`src/rtl/zbt_arbiter.sv`:
```
// zbt_arbiter: single-port ZBT SRAM arbiter between a recorder (writes) and a transmitter (reads)
// Ports:
//   clk, reset       rising-edge clock, asynchronous active-low reset
//   wr_req/addr/data write request, held until wr_ack; wr_ack pulses in the issue cycle
//   rd_req/addr      read request, held until rd_ack; rd_ack pulses in the issue cycle
//   rd_data/rd_valid read data returned RD_LAT cycles after the issue cycle
//   zbt_addr/wdata/we/rdata  ZBT SRAM pins
//   memory_full/memory_empty fill-level decodes of the buffered word count
module zbt_arbiter #(
  parameter int ADDR_W = 19,
  parameter int DATA_W = 36,
  parameter int RD_LAT = 2,
  parameter int DEPTH  = 2**19
) (
  input  logic              clk,
  input  logic              reset,
  input  logic              wr_req,
  input  logic [ADDR_W-1:0] wr_addr,
  input  logic [DATA_W-1:0] wr_data,
  output logic              wr_ack,
  input  logic              rd_req,
  input  logic [ADDR_W-1:0] rd_addr,
  output logic              rd_ack,
  output logic [DATA_W-1:0] rd_data,
  output logic              rd_valid,
  output logic [ADDR_W-1:0] zbt_addr,
  output logic [DATA_W-1:0] zbt_wdata,
  output logic              zbt_we,
  input  logic [DATA_W-1:0] zbt_rdata,
  output logic              memory_full,
  output logic              memory_empty
);
  localparam int CNT_W = $clog2(DEPTH + 1);
  typedef enum logic [1:0] {IDLE, WR, RD} state_t;
  state_t            state_q, state_d;
  logic              last_rd_q;
  logic [CNT_W-1:0]  fill_q, fill_d;
  logic [ADDR_W-1:0] addr_q;
  logic [DATA_W-1:0] wdata_q, rdata_q;
  logic [RD_LAT-1:0] pipe_q;
  logic [RD_LAT:0]   rd_vec;
  logic              wr_elig, rd_elig;
  assign memory_full  = fill_q == CNT_W'(DEPTH);
  assign memory_empty = fill_q == '0;
  // The port being acknowledged this cycle is still holding its request, so it sits out one cycle
  assign wr_elig = wr_req && !memory_full && state_q != WR;
  assign rd_elig = rd_req && !memory_empty && state_q != RD;
  // Count is committed at selection so full/empty already account for the operation in flight
  always_comb begin
    state_d = (wr_elig && (!rd_elig || last_rd_q)) ? WR : rd_elig ? RD : IDLE;
    fill_d  = state_d == WR ? fill_q + CNT_W'(1) : state_d == RD ? fill_q - CNT_W'(1) : fill_q;
  end
  // rd_vec[0] is the read issue cycle; bit k is k cycles later
  assign rd_vec    = {pipe_q, state_q == RD};
  assign rd_valid  = rd_vec[RD_LAT];
  assign rd_data   = rdata_q;
  assign wr_ack    = state_q == WR;
  assign rd_ack    = state_q == RD;
  assign zbt_we    = state_q == WR;
  assign zbt_addr  = addr_q;
  assign zbt_wdata = wdata_q;
  always_ff @(posedge clk or negedge reset) begin
    if (!reset) begin
      state_q   <= IDLE;
      last_rd_q <= 1'b1;
      fill_q    <= '0;
      addr_q    <= '0;
      wdata_q   <= '0;
      rdata_q   <= '0;
      pipe_q    <= '0;
    end else begin
      state_q <= state_d;
      fill_q  <= fill_d;
      pipe_q  <= rd_vec[RD_LAT-1:0];
      if (state_d != IDLE) last_rd_q <= state_d == RD;
      if (state_d == WR) begin
        addr_q  <= wr_addr;
        wdata_q <= wr_data;
      end else if (state_d == RD) begin
        addr_q <= rd_addr;
      end
      if (rd_vec[RD_LAT-1]) rdata_q <= zbt_rdata;
    end
  end
endmodule

```
`config.mk`:
```
export PLATFORM = ihp-sg13g2
export DESIGN_NAME = zbt_arbiter
export DESIGN_NICKNAME = d
export VERILOG_FILES = /design/src/rtl/zbt_arbiter.sv
export SDC_FILE = /design/constraint.sdc
export NUM_CORES = 1
export LEC_CHECK = 0
export BUFFER_PORTS_ARGS = -buffer_cell sg13g2_buf_2
export CORE_MARGIN = 22
export CORE_UTILIZATION = 35
export DETAILED_ROUTE_END_ITERATION = 10
export PLACE_DENSITY = 0.67
export SLEW_MARGIN = 20
export SYNTH_ARGS = -nofsm -noshare
export SYNTH_HDL_FRONTEND = slang
export SYNTH_SLANG_ARGS = --single-unit
```
`constraint.sdc`:
```
create_clock -name clk -period 4 [get_ports clk]
set_clock_uncertainty 0.05 [all_clocks]
set_input_delay 0.2 -clock clk [delete_from_list [all_inputs] [get_ports clk]]
set_output_delay 0.2 -clock clk [all_outputs]
set_load 0.01 [all_outputs]
```
`ihp-sg13g2_excerpts/config.mk`:
```
# Some lines of ihp-sg13g2/config.mk
# The design's config.mk overrides what is set with ?=.
export DONT_USE_CELLS += \
sg13g2_lgcp_1 \
sg13g2_sighold \
sg13g2_slgcp_1 \
sg13g2_dfrbp_2
export IO_PLACER_V ?= Metal2
export IO_PLACER_H ?= Metal3
export MIN_ROUTING_LAYER    ?= Metal2
export MAX_ROUTING_LAYER    ?= Metal5
```
`ihp-sg13g2_excerpts/tech.lef`:
```
# Some lines of ihp-sg13g2/lef/sg13g2_tech.lef
LAYER Metal2
  TYPE ROUTING ;
  DIRECTION VERTICAL ;
  PITCH 0.48 ;
  WIDTH 0.20 ;
END Metal2
LAYER Metal3
  TYPE ROUTING ;
  DIRECTION HORIZONTAL ;
  PITCH 0.42 ;
  WIDTH 0.20 ;
END Metal3
LAYER Metal4
  TYPE ROUTING ;
  DIRECTION VERTICAL ;
  PITCH 0.48 ;
  WIDTH 0.20 ;
END Metal4
LAYER Metal5
  TYPE ROUTING ;
  DIRECTION HORIZONTAL ;
  PITCH 0.42 ;
  WIDTH 0.20 ;
END Metal5
# Some lines of ihp-sg13g2/lef/sg13g2_stdcell.lef
SITE CoreSite
  CLASS CORE ;
  SIZE 0.48 BY 3.78 ;
END CoreSite
```
`ihp-sg13g2_excerpts/setRC.tcl`:
```
# Some lines of ihp-sg13g2/setRC.tcl
# Resistance in kohm and capacitance in pF, per um of wire. Final timing uses extracted values instead.
set_layer_rc -layer Metal2 -resistance 2.53519E-03 -capacitance 1.69121E-04
set_layer_rc -layer Metal3 -resistance 1.54329E-03 -capacitance 1.82832E-04
set_layer_rc -layer Metal4 -resistance 6.31424E-04 -capacitance 1.66454E-04
set_layer_rc -layer Metal5 -resistance 6.84051E-04 -capacitance 8.57431E-05
set_wire_rc -signal -resistance 2.07259E-03 -capacitance 1.73072E-04
set_wire_rc -clock -resistance 2.48603E-03 -capacitance 1.44812E-04
```
`ihp-sg13g2_excerpts/cells.lib`:
```
/* Parts of the Liberty data used for synthesis and timing (excerpt, values as in the source). It
   holds, for a selection of cell families, the type with the most total area after synthesis of run
   1. Some cells of the worst setup path after layout of run 1 are included. Delay tables are given
   for some arcs of that path, cut to the rows and columns near its slews and loads. Of an arc's
   conditions, only those that set its delay on the path are kept. Everything else is left out. */
/* ihp-sg13g2/lib/sg13g2_stdcell_typ_1p20V_25C.lib */
library (sg13g2_stdcell_typ_1p20V_25C) {
  delay_model : table_lookup;
  capacitive_load_unit (1,pf);
  leakage_power_unit : "1pW";
  time_unit : "1ns";
  voltage_unit : "1V";
  nom_temperature : 25;
  nom_voltage : 1.2;
  operating_conditions (sg13g2_stdcell_typ_1p20V_25C) {
    process : 1;
    temperature : 25;
    voltage : 1.2;
  }
  lu_table_template (TIMING_DELAY_7x7ds1) {
    variable_1 : input_net_transition;
    variable_2 : total_output_net_capacitance;
  }
  cell (sg13g2_buf_1) {
    area : 7.2576;
    pin (X) {
      direction : "output";
      function : "A";
      timing () {
        related_pin : "A";
        timing_sense : positive_unate;
        timing_type : combinational;
        cell_rise (TIMING_DELAY_7x7ds1) {
          index_1 ("0.0186, 0.0966, 0.174, 0.3294");
          index_2 ("0.039, 0.0648, 0.108");
          values ( \
            "0.158891, 0.230819, 0.350969", \
            "0.192875, 0.26469, 0.385024", \
            "0.214343, 0.286279, 0.406452", \
            "0.246186, 0.317797, 0.437829" \
          );
        }
      }
    }
    pin (A) {
      direction : "input";
      capacitance : 0.00226339;
      rise_capacitance : 0.00229273;
      fall_capacitance : 0.00223405;
    }
  }
  cell (sg13g2_dfrbpq_1) {
    area : 48.9888;
    cell_leakage_power : 510.516;
    pin (Q) {
      direction : "output";
      function : "IQ";
      timing () {
        related_pin : "CLK";
        timing_sense : non_unate;
        timing_type : rising_edge;
        cell_fall (TIMING_DELAY_7x7ds1) {
          index_1 ("0.0186, 0.0966");
          index_2 ("0.0234, 0.039");
          values ( \
            "0.209118, 0.243731", \
            "0.246853, 0.281603" \
          );
        }
      }
    }
    pin (CLK) {
      direction : "input";
      capacitance : 0.00276968;
      rise_capacitance : 0.00296935;
      fall_capacitance : 0.00253673;
    }
    pin (D) {
      direction : "input";
      capacitance : 0.00141962;
      rise_capacitance : 0.00140953;
      fall_capacitance : 0.00142972;
    }
    pin (RESET_B) {
      direction : "input";
      capacitance : 0.00508666;
      rise_capacitance : 0.00509659;
      fall_capacitance : 0.00507838;
    }
    ff (IQ,IQN) {
      clear : "RESET_B'";
      clocked_on : "CLK";
      next_state : "D";
    }
  }
  cell (sg13g2_mux2_1) {
    area : 18.144;
    cell_leakage_power : 246.339;
    pin (X) {
      direction : "output";
      function : "(!S*A0)+(S*A1)";
      timing () {
        related_pin : "S";
        timing_sense : negative_unate;
        timing_type : combinational;
        when : "(A0 * !A1)";
        cell_fall (TIMING_DELAY_7x7ds1) {
          index_1 ("0.0966, 0.174, 0.3294");
          index_2 ("0.001, 0.0234");
          values ( \
            "0.171992, 0.237997", \
            "0.193266, 0.259153", \
            "0.223782, 0.289763" \
          );
        }
      }
    }
    pin (A0) {
      direction : "input";
      capacitance : 0.00278055;
      rise_capacitance : 0.00282301;
      fall_capacitance : 0.00273808;
    }
    pin (A1) {
      direction : "input";
      capacitance : 0.00288461;
      rise_capacitance : 0.0029269;
      fall_capacitance : 0.00284232;
    }
    pin (S) {
      direction : "input";
      capacitance : 0.00505031;
      rise_capacitance : 0.00509659;
      fall_capacitance : 0.00500403;
    }
  }
  cell (sg13g2_nand2_1) {
    area : 7.2576;
    cell_leakage_power : 81.2456;
    pin (Y) {
      direction : "output";
      function : "!(A*B)";
    }
    pin (A) {
      direction : "input";
      capacitance : 0.00288593;
      rise_capacitance : 0.00292764;
      fall_capacitance : 0.00284422;
    }
    pin (B) {
      direction : "input";
      capacitance : 0.00297812;
      rise_capacitance : 0.00309603;
      fall_capacitance : 0.0028602;
    }
  }
  cell (sg13g2_nand4_1) {
    area : 10.8864;
    pin (Y) {
      direction : "output";
      function : "!(A*B*C*D)";
      timing () {
        related_pin : "C";
        timing_sense : negative_unate;
        timing_type : combinational;
        cell_fall (TIMING_DELAY_7x7ds1) {
          index_1 ("0.174, 0.3294");
          index_2 ("0.001, 0.0234, 0.039");
          values ( \
            "0.122763, 0.31317, 0.436788", \
            "0.149237, 0.359991, 0.487556" \
          );
        }
      }
    }
    pin (A) {
      direction : "input";
      capacitance : 0.00287103;
      rise_capacitance : 0.00290247;
      fall_capacitance : 0.00283958;
    }
    pin (B) {
      direction : "input";
      capacitance : 0.00301034;
      rise_capacitance : 0.00310698;
      fall_capacitance : 0.00291369;
    }
    pin (C) {
      direction : "input";
      capacitance : 0.00302907;
      rise_capacitance : 0.00313842;
      fall_capacitance : 0.00291972;
    }
    pin (D) {
      direction : "input";
      capacitance : 0.00299934;
      rise_capacitance : 0.00312127;
      fall_capacitance : 0.00287742;
    }
  }
  cell (sg13g2_nor4_2) {
    area : 21.7728;
    pin (Y) {
      direction : "output";
      function : "!(A+B+C+D)";
      timing () {
        related_pin : "A";
        timing_sense : negative_unate;
        timing_type : combinational;
        cell_rise (TIMING_DELAY_7x7ds1) {
          index_1 ("0.0186, 0.0966, 0.174");
          index_2 ("0.001, 0.0468");
          values ( \
            "0.111204, 0.386114", \
            "0.13666, 0.41212", \
            "0.153314, 0.431654" \
          );
        }
      }
    }
    pin (A) {
      direction : "input";
      capacitance : 0.00575888;
      rise_capacitance : 0.00569235;
      fall_capacitance : 0.0058254;
    }
    pin (B) {
      direction : "input";
      capacitance : 0.00571716;
      rise_capacitance : 0.00569981;
      fall_capacitance : 0.0057345;
    }
    pin (C) {
      direction : "input";
      capacitance : 0.00567206;
      rise_capacitance : 0.00570015;
      fall_capacitance : 0.00564397;
    }
    pin (D) {
      direction : "input";
      capacitance : 0.00553397;
      rise_capacitance : 0.00571868;
      fall_capacitance : 0.00534926;
    }
  }
  cell (sg13g2_o21ai_1) {
    area : 9.072;
    pin (Y) {
      direction : "output";
      function : "!((A1+A2)*B1)";
      timing () {
        related_pin : "A2";
        timing_sense : negative_unate;
        timing_type : combinational;
        cell_rise (TIMING_DELAY_7x7ds1) {
          index_1 ("0.0966, 0.174");
          index_2 ("0.001, 0.0234");
          values ( \
            "0.0878974, 0.251992", \
            "0.108542, 0.286795" \
          );
        }
      }
    }
    pin (A1) {
      direction : "input";
      capacitance : 0.00337155;
      rise_capacitance : 0.00346418;
      fall_capacitance : 0.00327892;
    }
    pin (A2) {
      direction : "input";
      capacitance : 0.0033406;
      rise_capacitance : 0.00352754;
      fall_capacitance : 0.00315366;
    }
    pin (B1) {
      direction : "input";
      capacitance : 0.00320963;
      rise_capacitance : 0.00329962;
      fall_capacitance : 0.00311964;
    }
  }
  cell (sg13g2_or2_2) {
    area : 10.8864;
    pin (X) {
      direction : "output";
      function : "(A+B)";
      timing () {
        related_pin : "B";
        timing_sense : positive_unate;
        timing_type : combinational;
        cell_rise (TIMING_DELAY_7x7ds1) {
          index_1 ("0.0966, 0.174, 0.3294, 0.6408");
          index_2 ("0.001, 0.0468");
          values ( \
            "0.102294, 0.174421", \
            "0.128469, 0.202712", \
            "0.166148, 0.244875", \
            "0.21982, 0.308226" \
          );
        }
      }
    }
    pin (A) {
      direction : "input";
      capacitance : 0.00245609;
      rise_capacitance : 0.00244437;
      fall_capacitance : 0.00246782;
    }
    pin (B) {
      direction : "input";
      capacitance : 0.00228363;
      rise_capacitance : 0.00233603;
      fall_capacitance : 0.00223122;
    }
  }
}
```
* The excerpt's cells in the synthesized netlist of run 1
** Instances and area
- dfrbpq_1 :: count 116, area of all instances 5682.7 um^2
- mux2_1 :: count 74, area of all instances 1342.7 um^2
- nand2_1 :: count 48, area of all instances 348.4 um^2
- nand4_1 :: count 11, area of all instances 119.8 um^2
- nor4_2 :: count 4, area of all instances 87.1 um^2
- o21ai_1 :: count 7, area of all instances 63.5 um^2
- buf_1 :: count 7, area of all instances 50.8 um^2
- or2_2 :: count 1, area of all instances 10.9 um^2
- other types (27) :: count 141, area of all instances 1697.4 um^2
- all cells :: count 409, area of all instances 9403.2 um^2

* Slew, load and delay along the final worst setup path of run 1
Loads are pin plus wire capacitance. Wire resistance can move a delay away from a plain table lookup.
** Start of the path
- Kind :: register to register
- Launch clock arrival :: 0.3607 ns
** Arcs
- dfrbpq_1 :: arc CLK->Q, edge in and out rise->fall, input wire delay 0.0000 ns, input slew 0.0250 ns, load capacitance 0.0281 pF, cell delay 0.2224 ns, output arrival 0.5831 ns
- nor4_2 :: arc A->Y, edge in and out fall->rise, input wire delay 0.0005 ns, input slew 0.0919 ns, load capacitance 0.0248 pF, cell delay 0.2781 ns, output arrival 0.8616 ns
- nand4_1 :: arc C->Y, edge in and out rise->fall, input wire delay 0.0005 ns, input slew 0.2624 ns, load capacitance 0.0080 pF, cell delay 0.2006 ns, output arrival 1.0627 ns
- o21ai_1 :: arc A2->Y, edge in and out fall->rise, input wire delay 0.0001 ns, input slew 0.1381 ns, load capacitance 0.0196 pF, cell delay 0.2413 ns, output arrival 1.3041 ns
- or2_2 :: arc B->X, edge in and out rise->rise, input wire delay 0.0001 ns, input slew 0.2292 ns, load capacitance 0.0426 pF, cell delay 0.2103 ns, output arrival 1.5145 ns
- buf_1 :: arc A->X, edge in and out rise->rise, input wire delay 0.0006 ns, input slew 0.0999 ns, load capacitance 0.0409 pF, cell delay 0.1984 ns, output arrival 1.7135 ns
- buf_1 :: arc A->X, edge in and out rise->rise, input wire delay 0.0010 ns, input slew 0.1717 ns, load capacitance 0.0442 pF, cell delay 0.2279 ns, output arrival 1.9424 ns
- buf_1 :: arc A->X, edge in and out rise->rise, input wire delay 0.0006 ns, input slew 0.1854 ns, load capacitance 0.0447 pF, cell delay 0.2321 ns, output arrival 2.1751 ns
- mux2_1 :: arc S->X, edge in and out rise->fall, input wire delay 0.0006 ns, input slew 0.1874 ns, load capacitance 0.0045 pF, cell delay 0.2063 ns, output arrival 2.3820 ns
** End of the path
- Arrival time :: 2.3820 ns
- Data required time :: 4.1894 ns
- Setup slack :: 1.8074 ns

==> impl_results.md, run 1 <==
* Outcome: finished, violations left
* Failing checks: fanout limit
* Synth unique cells at 35
* Multiplexer share of the synthesized area at 14.3%
* Final slew viol count at 0
* PnR Total Power at 0.00515 W
* Top FF cell, synth: dfrbpq_1
* Critical Path Sink Type: flop
* Largest area contributor in the netlist: dfrbpq_1
* Xor/xnor share of the synthesized area at 3.24%
* First-pass GRT wire length at 37900 um
* Starting DRT DRC Count at 222
* Port-buffer cells at 210
* Overall Global Routing Usage at 7.99%
* CP max-delay cell: nor4_2
* Number of diodes at 0
* Compound-Gate Fraction of Synth Area at 5.14%
* Most used cell, CP: buf_1
* Worst path cell trace: nor4_2 -> nand4_1 -> o21ai_1 -> or2_2 -> buf_1 -> buf_1 -> buf_1 -> mux2_1
* Hpwl dp at 17400 um
* RePlAce Congestion at 0.589
* # rows at 43
* Post-route ant nets at 0
* Total power per unit cell area at 354 mW/mm2
* Clock sink count at 116
* Simple-gate area share of the yosys netlist at 11.7%
* Initial core utilization at ~35%
* Share of layout cells above drive strength 1 at between 30% and 40%
* Total CTS buffers at 49
* Final core utilization at ~55%
* Synth warn at 1
* Setup TNS at 0 ns
* Initial antenna violation count at 0
* Vias in the first global route at 4856
* Via/cell ratio at 5.77
* Metal4 WL post-DR at 1100 um
* Largest family of logic cells by synthesized area: multiplexers
* RSZ-0062 raised after global routing: false
* HP Class: in -> reg
* Die Height at 208 um
* Synth top area share at about 60%
* Worst-margin pin slew at 0.262 ns
* Final nets at 908
* Tmin final at 2.19 ns
* Area Growth Syn to Fin at 54.7%
* Reg clk slew, reported paths at 0.03 ns
* Wirelength, routed at 26300 um
* Per-cell routed wire length at 32.7 um
* DRC viols at 0
* Yosys reg bits at 116
* Commonest non-fill, non-tap cell in the layout: buf_2
* Reg-to-reg setup timing slack at ~1.8 ns
* Worst rel slew slack at 89.5%
* Worst Path Arrival at 2.38 ns
* Setup bufs post-CTS at 0
* CP max stage delay at 0.28 ns
* Critical path type: reg -> reg
* Placeable Area at 0.0266 mm2
* Tap cells at 0
* Largest net degree at the start of global routing at 17
* Vias at 4636
* Max VDD drop at roughly 0.0040 V
* Gate Count Post-Synth at 409
* TritonCTS clock tree: done
* Netlist Area Pre-Place at around 0.0094 mm2
* CTS root buffer: buf_8
* Total I/O pin count at 211
* Ranking of synthesized cells by area: dfrbpq_1 (60%), mux2_1 (14%), nand2_1 (3.7%), a22oi_1 (2.5%), buf_8 (2.3%)
* Critical path startpoint category: flop
* Die ar. at 0.0432 mm2
* Critical path buffers and inverters at 3
* Setup Viol. Count Final at 0
* Clock latency at the later pin of the worst-skew pair at approximately 0.36 ns
* Max-fanout violation count at 1
* Chip width at 208 um
* Post-Syn Nets at 523
* LEAKAGE at approximately 910 nW
* Period utilization at 54.8%
* WL Metal2 at roughly 14000 um
* Fmax at 456 MHz
* Total grt overflow at 0
* Critical path required time at 4.19 ns
* H-tree Lvls at 5
* Fin. Hold Viols at 0
* Commonest cells after routing, fill and taps aside: buf_2 (210), dfrbpq_1 (116), dlygate4sd3_1 (111)
* Count of max-cap constraint violations at 0
* Register area share after synthesis at between 60% and 70%
* Post-Syn Area per Cell at 23.0 um2
* Critical-path maximum fanout at 7
* WL Metal3 at 10800 um
* Maximum root-to-sink buffer count at 3
* Top Family by Delay on Critical Path: simple AND/OR/NAND/NOR gates
* DRT Pass-1 Iters at 4
[cell families (layout without fill, tap and decap cells)]
| family | count (synthesis) | count (layout) |
|---|---|---|
| buf+inv | 35 | 430 |
| mux | 74 | 74 |
| compound gates | 45 | 45 |
| simple gates | 118 | 118 |
| xor+xnor | 21 | 21 |
| flops | 116 | 116 |
[state kept, by name, indices dropped and copies added (netlist names)]
signal     flops
fill_q        20
last_rd_q      1
pipe_q         2
rd_data       36
state_q        2
zbt_addr      19
zbt_wdata     36
[metrics by stage]
stage | worst slack [ns] | hold WS [ns] | cell area, um2 | std cells
finish | 1.81 | 0.186 | 14500 | 804
CTS | 1.83 | 0.158 | 14500 | 804
global route | 1.63 | 0.194 | 14500 | 804
detailed placement | 1.84 | 0.225 | 11200 | 632
floorplan | 2.45 | 0.141 | 9400 | 409
global placement | 1.91 | 0.221 | 11200 | 632
[Yosys cell counts, types with 8 or more instances]
cell,count
dfrbpq_1,116
mux2_1,74
nand2_1,48
a22oi_1,22
xor2_1,12
nand4_1,11
nand3_1,10
a21oi_1,9
buf_8,9
nor2_1,9
xnor2_1,9
and2_1,8
[where the power goes]
group	total (W)	switching, W	internal (W)
sequential	0.00241	0.000217	0.00219
combinational	0.00108	0.000486	0.000597
clock	0.00166	0.000467	0.00119
[repair_timing]
action,4_1_cts,5_1_grt
gates resized for setup,0,0
hold buffers,111,0
hold endpoints to repair,94,0
[final timing paths]
path	from	end	depth (start not counted)
hold reg to reg	zbt_addr[15]$_DFFE_PN0P_	zbt_addr[15]$_DFFE_PN0P_	2
setup reg to reg	fill_q[8]$_DFFE_PN0P_	zbt_wdata[1]$_DFFE_PN0P_	8
min in group asynchronous	reset	zbt_addr[16]$_DFFE_PN0P_	2
setup / recovery	fill_q[8]$_DFFE_PN0P_	zbt_wdata[1]$_DFFE_PN0P_	8
max in group asynchronous	reset	rd_data[24]$_DFFE_PN0P_	7
hold / removal	rd_req	last_rd_q$_DFFE_PN1P_	5
[worst register-to-register path: stages, from the launching register on]
cell and delay (ns):
dfrbpq_1 0.22, nor4_2 0.28, nand4_1 0.20, o21ai_1 0.24
or2_2 0.21, buf_1 0.20, buf_1 0.23, buf_1 0.23
mux2_1 0.21
[final cells by class]
type                       count  area [um2]
timing repair buffer         361        4010
sequential                   116        5680
fill                        1302       12100
inverter                       8        49.0
multi-input combinational    258        3240
clock inverter                12        65.3
clock buffer                  49        1500
[layer usage]
layer | vias up | global-route usage [%] | part of all wire, %
Metal3 | 135 | 11.8 | 41
Metal1 | 2320 | - | -
Metal5 | - | 0 | 0
Metal2 | 2181 | 20.6 | 55
Metal4 | 0 | 0.656 | 4.2
(Power assumes the default switching activity.)
==> run 2, diff against run 1 <==
--- a/config.mk
+++ b/config.mk
@@ -9,7 +9,7 @@
 export CORE_MARGIN = 22
 export CORE_UTILIZATION = 35
 export DETAILED_ROUTE_END_ITERATION = 10
-export PLACE_DENSITY = 0.67
+export PLACE_DENSITY = 0.69
 export SLEW_MARGIN = 20
 export SYNTH_ARGS = -nofsm -noshare
 export SYNTH_HDL_FRONTEND = slang
==> constraint.sdc (replaced) <==
create_clock -name clk -period 1.8 [get_ports clk]
set_clock_uncertainty 0.05 [all_clocks]
set_input_delay 0.09 -clock clk [delete_from_list [all_inputs] [get_ports clk]]
set_output_delay 0.09 -clock clk [all_outputs]
set_load 0.01 [all_outputs]
==> run 2 against run 1 <==
The flow still finishes with violations (fanout limit). Wire length rose by 5.1%. Flip-flop and latch count stayed put. Cell count increased by 2.0%. Sequential share of layout area fell by 0.51 points. Clock-buffer cell count is the same. Utilization rose by 0.72 points. First-iteration DRC count rose by 0.90%. Clock power increased by 120%. Highest routed layer unchanged.
==> impl_results.md, run 2 (synthesis results as in run 1) <==
* HP Class: in -> reg
* Largest net degree at the start of global routing at 17
* # rows at 43
* Share of layout cells above drive strength 1 at 34.4%
* Port-buffer cells at 210
* Worst Setup SP: fill_q[8]$_DFFE_PN0P_
* Gate power share at 21.5%
* Total CTS buffers at 49
* Number of diodes at 0
* Fmax at 577 MHz
* PnR Total Power at 0.0115 W
* Worst rel slew slack at between 80% and 90%
* Per-cell routed wire length at 33.7 um
* LEAKAGE at 901 nW
* Critical-path maximum fanout at 8
* Period utilization at 96.2%
* Maximum root-to-sink buffer count at 3
* Overall Global Routing Usage at 8.29%
* Power share of the clock group at 32.1%
* Internal Power at 0.00884 W
* Chip width at 208 um
* Hpwl dp at 18000 um
* Switch share at 23.1%
* First-pass GRT wire length at 39100 um
* Final slew viol count at 0
* Worst Hold Launch: rd_req
* DRC viols at 0
* Clock sink count at 116
* Die ar. at between 0.04 and 0.05 mm2
* Critical path required time at 2.00 ns
* Initial antenna violation count at 0
* Post-route ant nets at 0
* Commonest cells after routing, fill and taps aside: buf_2 (213), dfrbpq_1 (116), dlygate4sd3_1 (110)
* Starting DRT DRC Count at 224
* Commonest non-fill, non-tap cell in the layout: buf_2
* Total I/O pin count at between 200 and 250
* Vias in the first global route at 4897
* Final nets at 924
* Worst slack, placed at 0.0279 ns
* Reg power frac at a little under half
* Critical path type: reg -> reg
* Sw power at approximately 0.0027 W
* Max VDD drop at between 0.009 and 0.01 V
* Wirelength, routed at between 20000 and 30000 um
* Vias at 4837
* Clock latency at the later pin of the worst-skew pair at 0.37 ns
* Count of max-cap constraint violations at 0
* Total grt overflow at 0
* Max-fanout violation count at 1
* Placeable Area at 0.0266 mm2
* Worst r2r src: fill_q[8]$_DFFE_PN0P_
* Failing checks: fanout limit
* Area Growth Syn to Fin at 56.7%
* Outcome: finished, violations left
* Worst-margin pin slew at 0.273 ns
* Setup Viol. Count Final at 0
* Critical path startpoint category: flop
* DRT Pass-1 Iters at 5
* Die Height at just over 200 um
* H-tree Lvls at 5
* Via/cell ratio at 5.90
* Setup TNS at 0 ns
* Initial core utilization at 35.3%
* Tap cells at 0
* Total power per unit cell area at 780 mW/mm2
* Tmin final at 1.73 ns
* Worst Path Arrival at 1.93 ns
* Fin. Hold Viols at 0
* Worst setup margin at 0.0677 ns
* CTS root buffer: buf_8
* TritonCTS clock tree: done
* DP Cell Count at 648
* Critical Path Sink Type: flop
* RePlAce Congestion at 0.595
* Reg clk slew, reported paths at 0.02 ns
* Non-Filler Instances at 820
## run 2: changes by cell type in the layout (fill, tap and decap cells not counted)
cell | previous run | this run
buf_2 | 210 | 213
buf_4 | 0 | 2
buf_1 | 40 | 48
buf_8 | 33 | 37
dlygate4sd3_1 | 111 | 110
## run 2: stage by stage
stage	area, um2	hold slack [ns]	util [%]
after floorplan	9400	0.137	-
after global placement	11400	0.222	42.7
after detailed placement	11400	0.224	42.7
after CTS	14700	0.0641	55.4
after global routing	14700	0.0935	55.4
final	14700	0.0665	55.4
## run 2: timing repair
action                                 4_1_cts  5_1_grt
setup buffers                                0        1
hold buffers                               110        0
endpoints found under the hold margin       91        0
gates resized for setup                      0        1
setup endpoints to repair                    0       10
## run 2: power groups by stage
stage	Sequential, W	Combinational (W)	Clock [W]
floorplan	0.00537	0.00121	0
global placement	0.00527	0.00224	0
detailed placement	0.00532	0.00227	0
CTS	0.00530	0.00244	0.00372
global route	0.00540	0.00266	0.00388
finish	0.00533	0.00247	0.00369
## run 2: final cells by class
cell class                      instances  area (um2)
Fill cell                            1304       11900
Sequential cell                       116        5680
Timing Repair Buffer                  377        4200
Multi-Input combinational cell        258        3240
Clock buffer                           49        1500
Clock inverter                         12        65.3
Inverter                                8        49.0
## run 2: worst max-delay path: stages, from the launching register on
cell,delay [ns]
dfrbpq_1,0.19
nor4_2,0.24
nand4_1,0.22
o21ai_1,0.15
or2_2,0.16
buf_8,0.10
buf_2,0.12
buf_1,0.18
mux2_1,0.20
## run 2: final timing paths
path / to / slack (ns) / cells past startpoint
setup / recovery: zbt_wdata[29]$_DFFE_PN0P_ / 0.07 / 8
max in group asynchronous: fill_q[8]$_DFFE_PN0P_ / 1.22 / 3
hold / removal: last_rd_q$_DFFE_PN1P_ / 0.07 / 5
setup reg to reg: zbt_wdata[29]$_DFFE_PN0P_ / 0.07 / 8
min in group asynchronous: zbt_addr[5]$_DFFE_PN0P_ / 0.12 / 2
hold reg to reg: zbt_addr[16]$_DFFE_PN0P_ / 0.23 / 2
## run 2: routing by layer
layer | routed length (um) | vias up | track usage [%]
Metal4 | 1250 | 0 | 0.396
Metal5 | 0 | - | 0
Metal3 | 11300 | 175 | 11.8
Metal1 | - | 2350 | -
Metal2 | 15100 | 2312 | 22.2
